**src/rtl/ras_pkg.sv**
```systemverilog
// Shared definitions for the return-address-stack speculation path.
// Consumed by ras_ctrl and by the stack itself so both agree on level count and width.
package ras_pkg;

  // Stack operation requested for one fetch beat.
  typedef enum logic [1:0] {
    RAS_NONE = 2'd0,
    RAS_PUSH = 2'd1,
    RAS_POP  = 2'd2
  } ras_op_e;

  localparam int unsigned RAS_STAGES     = 2;
  localparam int unsigned RAS_WIDTH      = 32;
  localparam int unsigned RAS_INSN_BYTES = 4;

  // Return address of a call at pc; wraps modulo 2^RAS_WIDTH.
  function automatic logic [RAS_WIDTH-1:0] ret_addr(input logic [RAS_WIDTH-1:0] pc);
    return pc + RAS_WIDTH'(RAS_INSN_BYTES);
  endfunction

endpackage

```
**src/rtl/ras_ctrl.sv**
```systemverilog
// Speculation controller in front of the return address stack.
// Turns fetch call/ret/branch beats and in-order branch resolutions into stack
// push/pop/din and per-level commit/flush pulses, and tracks outstanding levels.
//
// Ports:
//   clk, reset          - clock, synchronous active-high reset
//   fe_valid/fe_ready   - fetch beat handshake (fe_ready is combinational)
//   fe_call/fe_ret      - beat is a call / return (mutually exclusive)
//   fe_branch           - beat opens a new speculation level
//   fe_pc               - PC of the beat
//   rs_valid            - oldest outstanding branch resolves this cycle
//   rs_mispredict       - resolution was a misprediction
//   push/pop/din        - registered stack operation and return address
//   commit/flush        - registered one-hot level pulses
//   depth               - outstanding speculation levels
module ras_ctrl
  import ras_pkg::*;
#(
  parameter int unsigned STAGES     = RAS_STAGES,
  parameter int unsigned WIDTH      = RAS_WIDTH,
  parameter int unsigned INSN_BYTES = RAS_INSN_BYTES,
  localparam int unsigned DW        = $clog2(STAGES + 1)
) (
  input  logic              clk,
  input  logic              reset,
  input  logic              fe_valid,
  output logic              fe_ready,
  input  logic              fe_call,
  input  logic              fe_ret,
  input  logic              fe_branch,
  input  logic [WIDTH-1:0]  fe_pc,
  input  logic              rs_valid,
  input  logic              rs_mispredict,
  output logic              push,
  output logic              pop,
  output logic [WIDTH-1:0]  din,
  output logic [STAGES-1:0] commit,
  output logic [STAGES-1:0] flush,
  output logic [DW-1:0]     depth
);

  ras_op_e             op_d, op_q;
  logic [WIDTH-1:0]    din_d, din_q;
  logic [STAGES-1:0]   commit_d, commit_q;
  logic [STAGES-1:0]   flush_d, flush_q;
  logic [DW-1:0]       depth_d, depth_q;

  logic                mispredict;
  logic                accept;
  logic                open;
  logic                res_ok;
  logic [STAGES-1:0]   cur_level;

  // A misprediction squashes fetch outright so the flush never coexists with a stack op.
  assign mispredict = rs_valid && rs_mispredict;
  assign fe_ready   = !reset && !mispredict && ((depth_q < DW'(STAGES)) || rs_valid);
  assign accept     = fe_valid && fe_ready;
  assign open       = accept && fe_branch;
  // Resolution with no outstanding level is a protocol error and is ignored.
  assign res_ok     = rs_valid && (depth_q != '0);

  // One-hot of the youngest outstanding level, depth_q-1.
  always_comb begin
    cur_level = '0;
    for (int unsigned i = 0; i < STAGES; i++) begin
      cur_level[i] = (depth_q == DW'(i + 1));
    end
  end

  always_comb begin
    op_d     = RAS_NONE;
    din_d    = din_q;
    commit_d = '0;
    flush_d  = '0;
    depth_d  = depth_q;

    if (accept && fe_call) begin
      op_d  = RAS_PUSH;
      din_d = fe_pc + WIDTH'(INSN_BYTES);
    end else if (accept && fe_ret) begin
      op_d  = RAS_POP;
    end

    if (rs_valid) begin
      if (!res_ok) begin
        depth_d = '0;
      end else if (rs_mispredict) begin
        flush_d = cur_level;
        depth_d = '0;
      end else begin
        commit_d = cur_level;
        // A same-cycle new level replaces the retiring one.
        if (!open) begin
          depth_d = depth_q - DW'(1);
        end
      end
    end else if (open) begin
      depth_d = depth_q + DW'(1);
    end
  end

  always_ff @(posedge clk) begin
    if (reset) begin
      op_q     <= RAS_NONE;
      din_q    <= '0;
      commit_q <= '0;
      flush_q  <= '0;
      depth_q  <= '0;
    end else begin
      op_q     <= op_d;
      din_q    <= din_d;
      commit_q <= commit_d;
      flush_q  <= flush_d;
      depth_q  <= depth_d;
    end
  end

  always_ff @(posedge clk) begin
    if (!reset && rs_valid) begin
      assert (depth_q != '0)
        else $error("ras_ctrl: resolution with no outstanding speculation level");
    end
  end

  assign push   = (op_q == RAS_PUSH);
  assign pop    = (op_q == RAS_POP);
  assign din    = din_q;
  assign commit = commit_q;
  assign flush  = flush_q;
  assign depth  = depth_q;

endmodule

```
**config.mk**
```make
export PLATFORM = ihp-sg13g2
export DESIGN_NAME = ras_ctrl
export DESIGN_NICKNAME = d
export VERILOG_FILES = /design/src/rtl/ras_pkg.sv /design/src/rtl/ras_ctrl.sv
export SDC_FILE = /design/constraint.sdc
export NUM_CORES = 1
export LEC_CHECK = 0
export ABC_AREA = 1
export BUFFER_PORTS_ARGS = -buffer_cell sg13g2_buf_2
export CORE_ASPECT_RATIO = 0.75
export CORE_UTILIZATION = 40
export CTS_BUF_LIST = sg13g2_buf_8
export DETAILED_ROUTE_END_ITERATION = 8
export GPL_TIMING_DRIVEN = 0
export PLACE_DENSITY = 0.65
export SLEW_MARGIN = 20
export SYNTH_ARGS = -nofsm -noshare
export SYNTH_HDL_FRONTEND = slang
export SYNTH_SLANG_ARGS = --single-unit
```
**constraint.sdc**
```tcl
create_clock -name clk -period 2.85 [get_ports clk]
set_clock_uncertainty 0.2 [all_clocks]
set_input_delay 0.1425 -clock clk [delete_from_list [all_inputs] [get_ports clk]]
set_output_delay 0.1425 -clock clk [all_outputs]
set_load 0.02 [all_outputs]
```
==> results of run 1 <==
-- flip-flops by register name, summed over array words and instances, names as in the netlist --
name / flops
din: 32
flush: 2
commit: 2
op_q: 2
depth: 2
-- power breakdown --
group	internal [mW]	total, mW	switching (mW)
Sequential	0.794	0.804	0.00977
Combinational	0.0574	0.131	0.0740
Clock	0.231	0.374	0.143
-- area by class of cell --
| cell class | count | area [um2] | share of cell area (%) |
|---|---|---|---|
| Clock buffer | 9 | 212 | 4.04 |
| Buffer | 6 | 47.2 | 0.898 |
| Timing Repair Buffer | 106 | 1040 | 19.9 |
| Sequential cell | 40 | 1960 | 37.3 |
| Multi-Input combinational cell | 161 | 1450 | 27.7 |
| Tie cell | 40 | 290 | 5.53 |
| Inverter | 45 | 245 | 4.66 |
-- metal layers --
| metal | GRT usage [%] | routed length, um | up-vias |
|---|---|---|---|
| Metal5 | 0 | 0 | - |
| Metal4 | 0 | 111 | 0 |
| Metal3 | 11.1 | 3660 | 32 |
| Metal2 | 16.2 | 4400 | 809 |
| Metal1 | - | - | 1116 |
-- repair_timing --
item / 4_1_cts / 5_1_grt
endpoints found under the hold margin: 11 / 0
hold buffers: 12 / 0
setup buffers: 0 / 8
gates resized for setup: 0 / 1
setup endpoints to repair: 0 / 6
-- cells by family after synthesis --
kind of cell / share of synthesized area (%)
and+or+nand+nor: 27.0
buffers and inverters: 7.87
DFF: 52.8
AOI/OAI and AO/OA: 9.78
xor gates and xnor gates: 2.35
other: 0.196
-- layout by cell type, fill, tap and decap left out, drive strengths merged --
| cell type | count |
|---|---|
| nor4 | 2 |
| o21ai | 27 |
| nor2b | 5 |
| buf | 109 |
| tiehi | 40 |
| or2 | 1 |
| dlygate4sd3 | 12 |
| nand2b | 4 |
| nor2 | 17 |
| nand2 | 48 |
| nor3 | 12 |
| and2 | 3 |
| xor2 | 6 |
| dfrbpq | 40 |
| nand3 | 18 |
| a21o | 5 |
| nand4 | 6 |
| inv | 45 |
| a21oi | 6 |
| and3 | 1 |
-- worst max-delay path by stage --
| stage | from | endpoint | slack [ns] |
|---|---|---|---|
| after floorplan | fe_pc[4] | din[30]$_SDFFE_PP0P_ | 0.76 |
| after global placement | fe_pc[2] | din[28]$_SDFFE_PP0P_ | 0.30 |
| after detailed placement | fe_pc[2] | din[29]$_SDFFE_PP0P_ | 0.27 |
| after CTS | fe_pc[2] | din[29]$_SDFFE_PP0P_ | 0.09 |
| after global routing | fe_pc[2] | din[28]$_SDFFE_PP0P_ | -0.06 |
| final | fe_pc[2] | din[28]$_SDFFE_PP0P_ | 0.25 |
-- metrics by stage --
step	hold slack (ns)	cells	worst slack, ns
after floorplan	0.00394	292	0.759
after global placement	0.0777	372	0.298
after detailed placement	0.0820	378	0.273
after CTS	0.00997	399	0.0898
after global routing	0.0226	407	-0.0615
final	0.0180	407	0.247
-- tightest hold or removal path, stage by stage --
cell and delay (ns):
buf_2 0.06, xor2_1 0.09, o21ai_1 0.06
==> metrics.md, run 1 <==
| Metric | Value |
|---|---|
| Share of post-route cells with drive strength above 1 | `24.8%` |
| Die area | `0.0173 mm2` |
| Clock Latency Late Sink | `0.17 ns` |
| Crit-path cells | `dlygate4sd3_1 > buf_2 > nand2_2 > nor3_2 > nand4_1 > nor3_2 > nand4_1 > buf_2 > nor3_2 > nand4_1 > nor3_2 > nand4_1 > buf_2 > nor3_2 > buf_8 > nand2_1 > nand2b_1 > nand3_1 > o21ai_1` |
| R2R Setup Slk | `1.13 ns` |
| Initial antenna violation count | `0` |
| CP max-delay cell | `dlygate4sd3_1` |
| Max Cap Violations | `0` |
| Worst slew pin tran | `0.210 ns` |
| Synth cell count leaders | `47 x nand2_1, 45 x inv_1, 40 x dfrbpq_1` |
| Hold path startpoint | `fe_pc[18]` |
| Pin count of the biggest net entering global routing | `9` |
| Yosys reg bits | `40` |
| ANT nets after route | `0` |
| Global placer's final weighted congestion | `0.513` |
| Synth top area cells | `dfrbpq_1 53%, nand2_1 9.2%, inv_1 6.6%, o21ai_1 6.6%, nand3_1 4.4%` |
| N_taps | `0` |
| Delay-heaviest family, CP | `simple AND/OR/NAND/NOR gates` |
| Dpl cell area | `0.00476 mm2` |
| Ys flop type | `dfrbpq_1` |
| Hold endpoint | `din[18]$_SDFFE_PP0P_` |
| Setup total negative slack | `0 ns` |
| Post-synthesis cell area | `0.00371 mm2` |
| All-Layer GR Usage | `6.66%` |
| WP depth | `19` |
| Via count | `1,957` |
| RR Endpoint | `din[10]$_SDFFE_PP0P_` |
| Register area share after synthesis | `52.8%` |
| Die width | `146 um` |
| Worst-path clk slew | `0.03 ns` |
| Nets | `449` |
| Post-Layout Inst Area | `0.00525 mm2` |
| Fin crit share | `91.3%` |
| Synth Warn # | `1` |
| Reg2reg path depth | `10` |
| Critical path class | `in -> reg` |
| Dominant cell type by area after synthesis | `dfrbpq_1` |
| CTS tree | `done` |
| Crit end category | `flop` |
| FMAX | `384 MHz` |
| Post-route DRC violation count | `0` |
| Final Critical Period | `2.60 ns` |
| Final Slew Violations | `0` |
| Synth top area share | `52.8%` |
| Filler cell count in the final layout | `516` |
| Core Rows | `21` |
| Mapped Avg Cell Area | `14.7 um2` |
| Initial drt markers | `77` |
| Most used cell, CP | `nor3_2` |
| Core area | `0.00880 mm2` |
| Area grow syn2layout | `41.4%` |
| H-tree levels | `3` |
| Number of port buffers | `80` |
| Data required time of the worst path | `2.69 ns` |
| Crit path launch type | `input port` |
| Max-fanout violation count | `0` |
| Total CTS buffers | `9` |
| Hold Vio Cnt, Final | `0` |
| Status | `finished, final reports clean` |
| CP Buf/Inv Count | `5` |
| Power per cell area | `249 mW/mm2` |
| Worst flop-to-flop path startpoint | `depth[1]$_SDFFE_PP0P_` |
| Vias per inst | `4.81` |
| Routed wire length | `8170 um` |
| CTS Sinks | `40` |
| Post-Syn Instances | `253` |
| # setup viols final | `0` |
| Max FO, Critical Path | `7` |
| Pwr Total | `1.31 mW` |
| Synth unique cells | `22` |
| Worst IR Drop VDD | `3.98 mV` |
| Starting Density | `42.2%` |
| Slew HR | `91.6%` |
| Root Driver | `buf_8` |
| Diode count | `0` |
| Routed WL per cell | `20.1 um` |
| Vias in the first global route | `1,994` |
| Longest Clk Path Bufs | `2` |
| First-pass DRT Iterations | `4` |
| CP max stage delay | `0.35 ns` |
| I/O pin cnt | `81` |
| Most instantiated library cell after synthesis | `nand2_1` |
| DP HPWL | `6570 um` |
| Vertical die dimension | `118 um` |
| Post-Route Utilization | `59.7%` |
| CP Data Arrival Time | `2.44 ns` |
| First-pass GRT wire length | `12,700 um` |
| Total gr overflow | `0` |
| Worst hold stages | `3` |
| Min-Delay Path Class | `in -> reg` |
| Leak Pwr | `244 nW` |
No activity file was read; power rests on OpenSTA's default activity.
==> inputs of run 2 (changes only) <==
--- a/config.mk
+++ b/config.mk
@@ -9,7 +9,6 @@
 export BUFFER_PORTS_ARGS = -buffer_cell sg13g2_buf_2
 export CORE_ASPECT_RATIO = 0.75
 export CORE_UTILIZATION = 40
-export CTS_BUF_LIST = sg13g2_buf_8
 export DETAILED_ROUTE_END_ITERATION = 8
 export GPL_TIMING_DRIVEN = 0
 export PLACE_DENSITY = 0.65
==> constraint.sdc (replaced) <==
create_clock -name clk -period 2.5 [get_ports clk]
set_clock_uncertainty 0.2 [all_clocks]
set_input_delay 0.125 -clock clk [delete_from_list [all_inputs] [get_ports clk]]
set_output_delay 0.125 -clock clk [all_outputs]
set_load 0.02 [all_outputs]
==> run 2 against run 1 <==
Core utilization rose by 6.9 points. Cell area grew 12%. Critical endpoint is now din[13]$_SDFFE_PP0P_. Largest power group unchanged. Non-clock buffer count grew 59. Critical path type unchanged. Sequential share of layout area fell by 3.9 points. Largest cell class unchanged.
==> metrics.md, run 2 (synthesized netlist as in run 1, its figures left out) <==
| Metric | Value |
|---|---|
| Longest Clk Path Bufs | `2 (unchanged)` |
| Worst IR Drop VDD | `2.59 mV (-35%)` |
| CTS tree | `done` |
| Area taken by multi-input logic gates | `0.00145 mm2 (unchanged)` |
| Fin crit share | `95.1%` |
| Die area | `0.0173 mm2 (unchanged)` |
| Critical path class | `in -> reg` |
| CTS Sinks | `40 (unchanged)` |
| I/O pin cnt | `81 (unchanged)` |
| Initial drt markers | `108 (+40%)` |
| Core Rows | `21 (unchanged)` |
| Global placer's final weighted congestion | `0.513 (unchanged)` |
| Share of post-route cells with drive strength above 1 | `21.5% (-3.4 points)` |
| Most frequent cells in the layout | `84 x buf_2, 47 x nand2_1, 45 x inv_1` |
| ANT nets after route | `0 (unchanged)` |
| Max-fanout violation count | `0 (unchanged)` |
| Number of port buffers | `80 (unchanged)` |
| Total gr overflow | `0 (unchanged)` |
| Setup total negative slack | `0 ns (unchanged)` |
| Max FO, Critical Path | `3 (-4)` |
| Final Slew Violations | `0 (unchanged)` |
| Crit path launch type | `input port` |
| Post-Route Utilization | `66.6% (+6.9 points)` |
| First-pass DRT Iterations | `4 (unchanged)` |
| Core area | `0.00880 mm2 (unchanged)` |
| CP Data Arrival Time | `2.28 ns (-0.16 ns)` |
| Max reg flops | `32 (unchanged)` |
| Status | `finished, final reports clean` |
| First-pass GRT wire length | `13,500 um (+6.5%)` |
| Root Driver | `buf_4` |
| FMAX | `420 MHz` |
| Commonest non-fill, non-tap cell in the layout | `buf_2` |
| Max Cap Violations | `0 (unchanged)` |
| Leak Pwr | `218 nW (-11%)` |
| Worst-path clk slew | `0.04 ns (about the same)` |
| Diode count | `0 (unchanged)` |
| Vias in the first global route | `2,115 (+6.1%)` |
| Hold path startpoint | `fe_pc[4]` |
| Starting Density | `42.2% (unchanged)` |
| Power per cell area | `234 mW/mm2 (-6.3%)` |
| Nets | `508 (+13%)` |
| Routed WL per cell | `19.7 um (-1.6%)` |
| Worst slew pin tran | `0.221 ns (+0.0113 ns)` |
| Total CTS buffers | `9 (unchanged)` |
| Via count | `2,191 (+12%)` |
| Min-Delay Path Class | `in -> reg` |
| Post-route DRC violation count | `0 (unchanged)` |
| Pin count of the biggest net entering global routing | `9 (unchanged)` |
| Final Critical Period | `2.38 ns` |
| Setup crit start | `fe_pc[9]` |
| Vertical die dimension | `118 um (unchanged)` |
| Data required time of the worst path | `2.41 ns (-0.28 ns)` |
| Vias per inst | `4.70 (-2.2%)` |
| Crit end category | `flop` |
| N_taps | `0 (unchanged)` |
| DP HPWL | `6570 um (unchanged)` |
| Hold Vio Cnt, Final | `0 (unchanged)` |
| Routed wire length | `9200 um (+13%)` |
| Worst flop-to-flop path startpoint | `depth[1]$_SDFFE_PP0P_` |
| Initial antenna violation count | `0 (unchanged)` |
| Sequential Area | `0.00196 mm2 (unchanged)` |
| All-Layer GR Usage | `7.08% (+0.42 points)` |
| Clock Latency Late Sink | `0.23 ns (+0.06 ns)` |
| # setup viols final | `0 (unchanged)` |
| Area grow syn2layout | `57.9%` |
| Slew HR | `91.2% (-0.45 points)` |
| Die width | `146 um (unchanged)` |
| H-tree levels | `3 (unchanged)` |
| Pwr Total | `1.37 mW (+4.5%)` |
| Filler cell count in the final layout | `469 (-9.1%)` |
run 2: cell count changes in the layout (fill, tap and decap cells not counted):
cell | before | now
dlygate4sd2_1 | 0 | 1
dlygate4sd3_1 | 12 | 42
buf_1 | 15 | 44
buf_4 | 0 | 9
buf_8 | 10 | 0
run 2: worst max-delay path, cell delays in order:
cell           delay [ns]
dlygate4sd3_1        0.34
buf_2                0.07
inv_1                0.05
nor3_2               0.14
buf_1                0.11
buf_1                0.07
buf_1                0.07
buf_1                0.07
buf_1                0.07
buf_1                0.07
buf_1                0.07
buf_1                0.07
buf_1                0.06
buf_1                0.07
inv_1                0.04
nor2b_1              0.11
nand2_1              0.11
xor2_1               0.11
dlygate4sd3_1        0.39
o21ai_1              0.07
run 2: path summary, 6_finish.rpt:
check	end	slack (ns)	cells past startpoint
worst min-delay path	din[4]$_SDFFE_PP0P_	0.02	6
worst max-delay path	din[13]$_SDFFE_PP0P_	0.12	20
worst max register to register	din[2]$_SDFFE_PP0P_	0.49	11
worst min register to register	din[22]$_SDFFE_PP0P_	0.09	2
run 2: area by class of cell:
class                      count  area share [%]
buffer                         6           0.805
sequential                    40            33.4
timing repair buffer         165            29.6
multi-input combinational    161            24.8
tie                           40            4.95
inverter                      45            4.18
clock buffer                   9            2.23
run 2: power by group:
| part | total (mW) | internal (mW) | switching [mW] |
|---|---|---|---|
| logic | 0.180 | 0.0904 | 0.0895 |
| clock network | 0.276 | 0.132 | 0.144 |
| registers | 0.914 | 0.902 | 0.0116 |
| total | 1.37 | 1.12 | 0.245 |
run 2: routing by layer:
metal | vias up | track usage, % | share of wire [%] | routed length [um]
Metal1 | 1229 | - | - | -
Metal2 | 928 | 18.6 | 57 | 5200
Metal3 | 34 | 10.7 | 42 | 3880
Metal4 | 0 | 0 | 1.3 | 119
Metal5 | - | 0 | 0 | 0
run 2: timing repair:
item / CTS / global route
endpoints found under the setup margin: 0 / 7
hold endpoints to repair: 38 / 0
setup buffers: 0 / 37
resized for setup: 0 / 1
hold buffers: 43 / 0
run 2: through the flow:
| stage | hold slack [ns] | cell area (um2) | worst slack, ns | cells |
|---|---|---|---|---|
| finish | 0.0224 | 5860 | 0.122 | 466 |
| global route | 0.0373 | 5860 | -0.00120 | 466 |
| CTS | 0.0165 | 5600 | 0.0174 | 430 |
| detailed placement | 0.0820 | 4760 | -0.0590 | 378 |
| global placement | 0.0777 | 4720 | -0.0344 | 372 |
| floorplan | -0.0136 | 4000 | 0.426 | 292 |
==> inputs of run 3 (changes only) <==
==> constraint.sdc (replaced) <==
create_clock -name clk -period 2.5 [get_ports clk]
set_clock_uncertainty 0.2 [all_clocks]
set_input_delay 0.25 -clock clk [delete_from_list [all_inputs] [get_ports clk]]
set_output_delay 0.25 -clock clk [all_outputs]
set_load 0.02 [all_outputs]
==> run 3 against run 2 <==
Sequential power about the same. Die area unchanged. Largest power group unchanged. First-iteration DRC count decreased by 21%. Register-to-register slack improved by 0.28 ns. Final cell count decreased by 9.9%. Hold slack got worse by 0.011 ns. Largest cell class unchanged. Core utilization decreased by 7.5 points.
==> metrics.md, run 3 (synthesized netlist as in run 1, its figures left out) <==
| Metric | Value |
|---|---|
| Area grow syn2layout | `40.2%` |
| Dpl cell area | `0.00476 mm2 (unchanged)` |
| Final Slew Violations | `0 (unchanged)` |
| Comb pwr share | `10.9% (-2.2 points)` |
| CP max stage delay | `0.18 ns (-0.21 ns)` |
| # setup viols final | `0 (unchanged)` |
| Status | `finished, final reports clean` |
| Initial antenna violation count | `0 (unchanged)` |
| All-Layer GR Usage | `6.63% (-0.44 points)` |
| Vertical die dimension | `118 um (unchanged)` |
| Die area | `0.0173 mm2 (unchanged)` |
| CP Data Arrival Time | `2.29 ns (about the same)` |
| Worst-path clk slew | `0.04 ns (about the same)` |
| CTS Sinks | `40 (unchanged)` |
| Switching Share | `17.8% (-0.077 points)` |
| Crit end category | `flop` |
| Longest Clk Path Bufs | `2 (unchanged)` |
| Nets | `462 (-9.1%)` |
| Core Rows | `21 (unchanged)` |
| Number of port buffers | `80 (unchanged)` |
| Post-route DRC violation count | `0 (unchanged)` |
| Fin crit share | `95.8% (+0.69 points)` |
| Post-Route Utilization | `59.1% (-7.5 points)` |
| ANT nets after route | `0 (unchanged)` |
| Final Critical Period | `2.40 ns (+0.0172 ns)` |
| Initial drt markers | `85 (-21%)` |
| CTS tree | `done` |
| Core area | `0.00880 mm2 (unchanged)` |
| First-pass DRT Iterations | `4 (unchanged)` |
| Max FO, Critical Path | `4 (+1)` |
| Max-fanout violation count | `0 (unchanged)` |
| Total CTS buffers | `9 (unchanged)` |
| First-pass GRT wire length | `12,600 um (-6.9%)` |
| Data required time of the worst path | `2.39 ns (-0.02 ns)` |
| Max Cap Violations | `0 (unchanged)` |
| Layout Cells excl Fill | `420 (-9.9%)` |
| Critical path class | `in -> reg` |
| Net Sw Power | `0.237 mW (-3.2%)` |
| Total gr overflow | `0 (unchanged)` |
| Flop pwr share | `68.6% (+1.9 points)` |
| CP max-delay cell | `nand4_1` |
| Worst slew pin tran | `0.214 ns (-0.00668 ns)` |
| Clock Latency Late Sink | `0.23 ns (about the same)` |
| Pin count of the biggest net entering global routing | `9 (unchanged)` |
| Root Driver | `buf_4` |
| Hold Vio Cnt, Final | `0 (unchanged)` |
| Die width | `146 um (unchanged)` |
| Via count | `2,006 (-8.4%)` |
| Min-Delay Path Class | `in -> reg` |
| Most used cell, CP | `buf_1` |
| Worst Hold Slack | `0.0116 ns (-0.0108 ns)` |
| I/O pin cnt | `81 (unchanged)` |
| Routed WL per cell | `20.2 um (+2.1%)` |
| Filler cell count in the final layout | `522 (+11%)` |
| FMAX | `417 MHz (-0.72%)` |
| Share of post-route cells with drive strength above 1 | `24.3% (+2.8 points)` |
| N_taps | `0 (unchanged)` |
| H-tree levels | `3 (unchanged)` |
| Leak Pwr | `244 nW (+12%)` |
| Slew HR | `91.4% (+0.27 points)` |
| DP HPWL | `6570 um (unchanged)` |
| Int Pwr | `1.09 mW (-2.6%)` |
| Commonest non-fill, non-tap cell in the layout | `buf_2` |
| Vias in the first global route | `1,956 (-7.5%)` |
| Vias per inst | `4.78 (+1.6%)` |
| Routed wire length | `8470 um (-8.0%)` |
| Crit path launch type | `input port` |
| Most frequent cells in the layout | `84 x buf_2, 47 x nand2_1, 45 x inv_1` |
| Worst IR Drop VDD | `3.55 mV (+37%)` |
| Dpl cells | `378 (unchanged)` |
| Clock power frac | `20.5% (+0.4 points)` |
| Post-Layout Inst Area | `0.00520 mm2 (-11%)` |
| Max reg flops | `32 (unchanged)` |
| Global placer's final weighted congestion | `0.513 (unchanged)` |
| Power per cell area | `256 mW/mm2 (+9.5%)` |
| Diode count | `0 (unchanged)` |
| Starting Density | `42.2% (unchanged)` |
[run 3: cell count changes in the layout (fill, tap and decap cells not counted)]
cell,delta
buf_8,+1
dlygate4sd2_1,-1
dlygate4sd3_1,-37
nor2_2,+1
nor2_1,-1
buf_1,-9
[run 3: area by class of cell]
type / instances / area, um2 / share of cell area [%]
sequential: 40 / 1960 / 37.7
multi-input combinational: 161 / 1460 / 28.0
timing repair buffer: 119 / 1070 / 20.6
tie: 40 / 290 / 5.58
inverter: 45 / 245 / 4.71
clock buffer: 9 / 131 / 2.51
buffer: 6 / 47.2 / 0.907
[run 3: metrics by stage]
step                TNS, ns  power [mW]  worst slack [ns]
finish                    0        1.33             0.105
global route         -0.238        1.39           -0.0647
CTS                       0        1.34            0.0662
detailed placement   -0.884        1.06            -0.184
global placement     -0.685        1.06            -0.159
floorplan                 0       0.996             0.301
[run 3: power by group through the flow]
stage	registers, mW	logic (mW)	clock network [mW]
global route	0.915	0.162	0.310
floorplan	0.938	0.0574	0
global placement	0.923	0.136	0
finish	0.914	0.145	0.273
detailed placement	0.924	0.140	0
CTS	0.913	0.145	0.285
[run 3: final timing paths]
check	cells after the start	endpoint	slack [ns]	from
setup / recovery	29	din[10]$_SDFFE_PP0P_	0.10	fe_pc[2]
hold / removal	3	flush[1]$_SDFF_PP0_	0.01	rs_mispredict
hold reg to reg	2	din[24]$_SDFFE_PP0P_	0.09	din[24]$_SDFFE_PP0P_
setup reg to reg	10	din[10]$_SDFFE_PP0P_	0.77	depth[1]$_SDFFE_PP0P_
[run 3: worst max-delay path, delay by kind of cell]
| kind | cells | cell delay (ns) |
|---|---|---|
| buffers and inverters | 22 | 1.48 |
| and+or+nand+nor | 6 | 0.49 |
| AOI/OAI and AO/OA | 1 | 0.06 |
[run 3: per-layer routing]
metal,track usage [%],up-vias,routed length (um)
Metal4,0,0,69
Metal3,10.5,24,3730
Metal2,16.9,842,4680
Metal5,0,-,0
Metal1,-,1140,-
[run 3: repair_timing]
action,CTS,global route
setup endpoints to repair,0,6
hold endpoints to repair,6,0
gates resized for setup,0,2
setup buffers,0,28
hold buffers,5,0
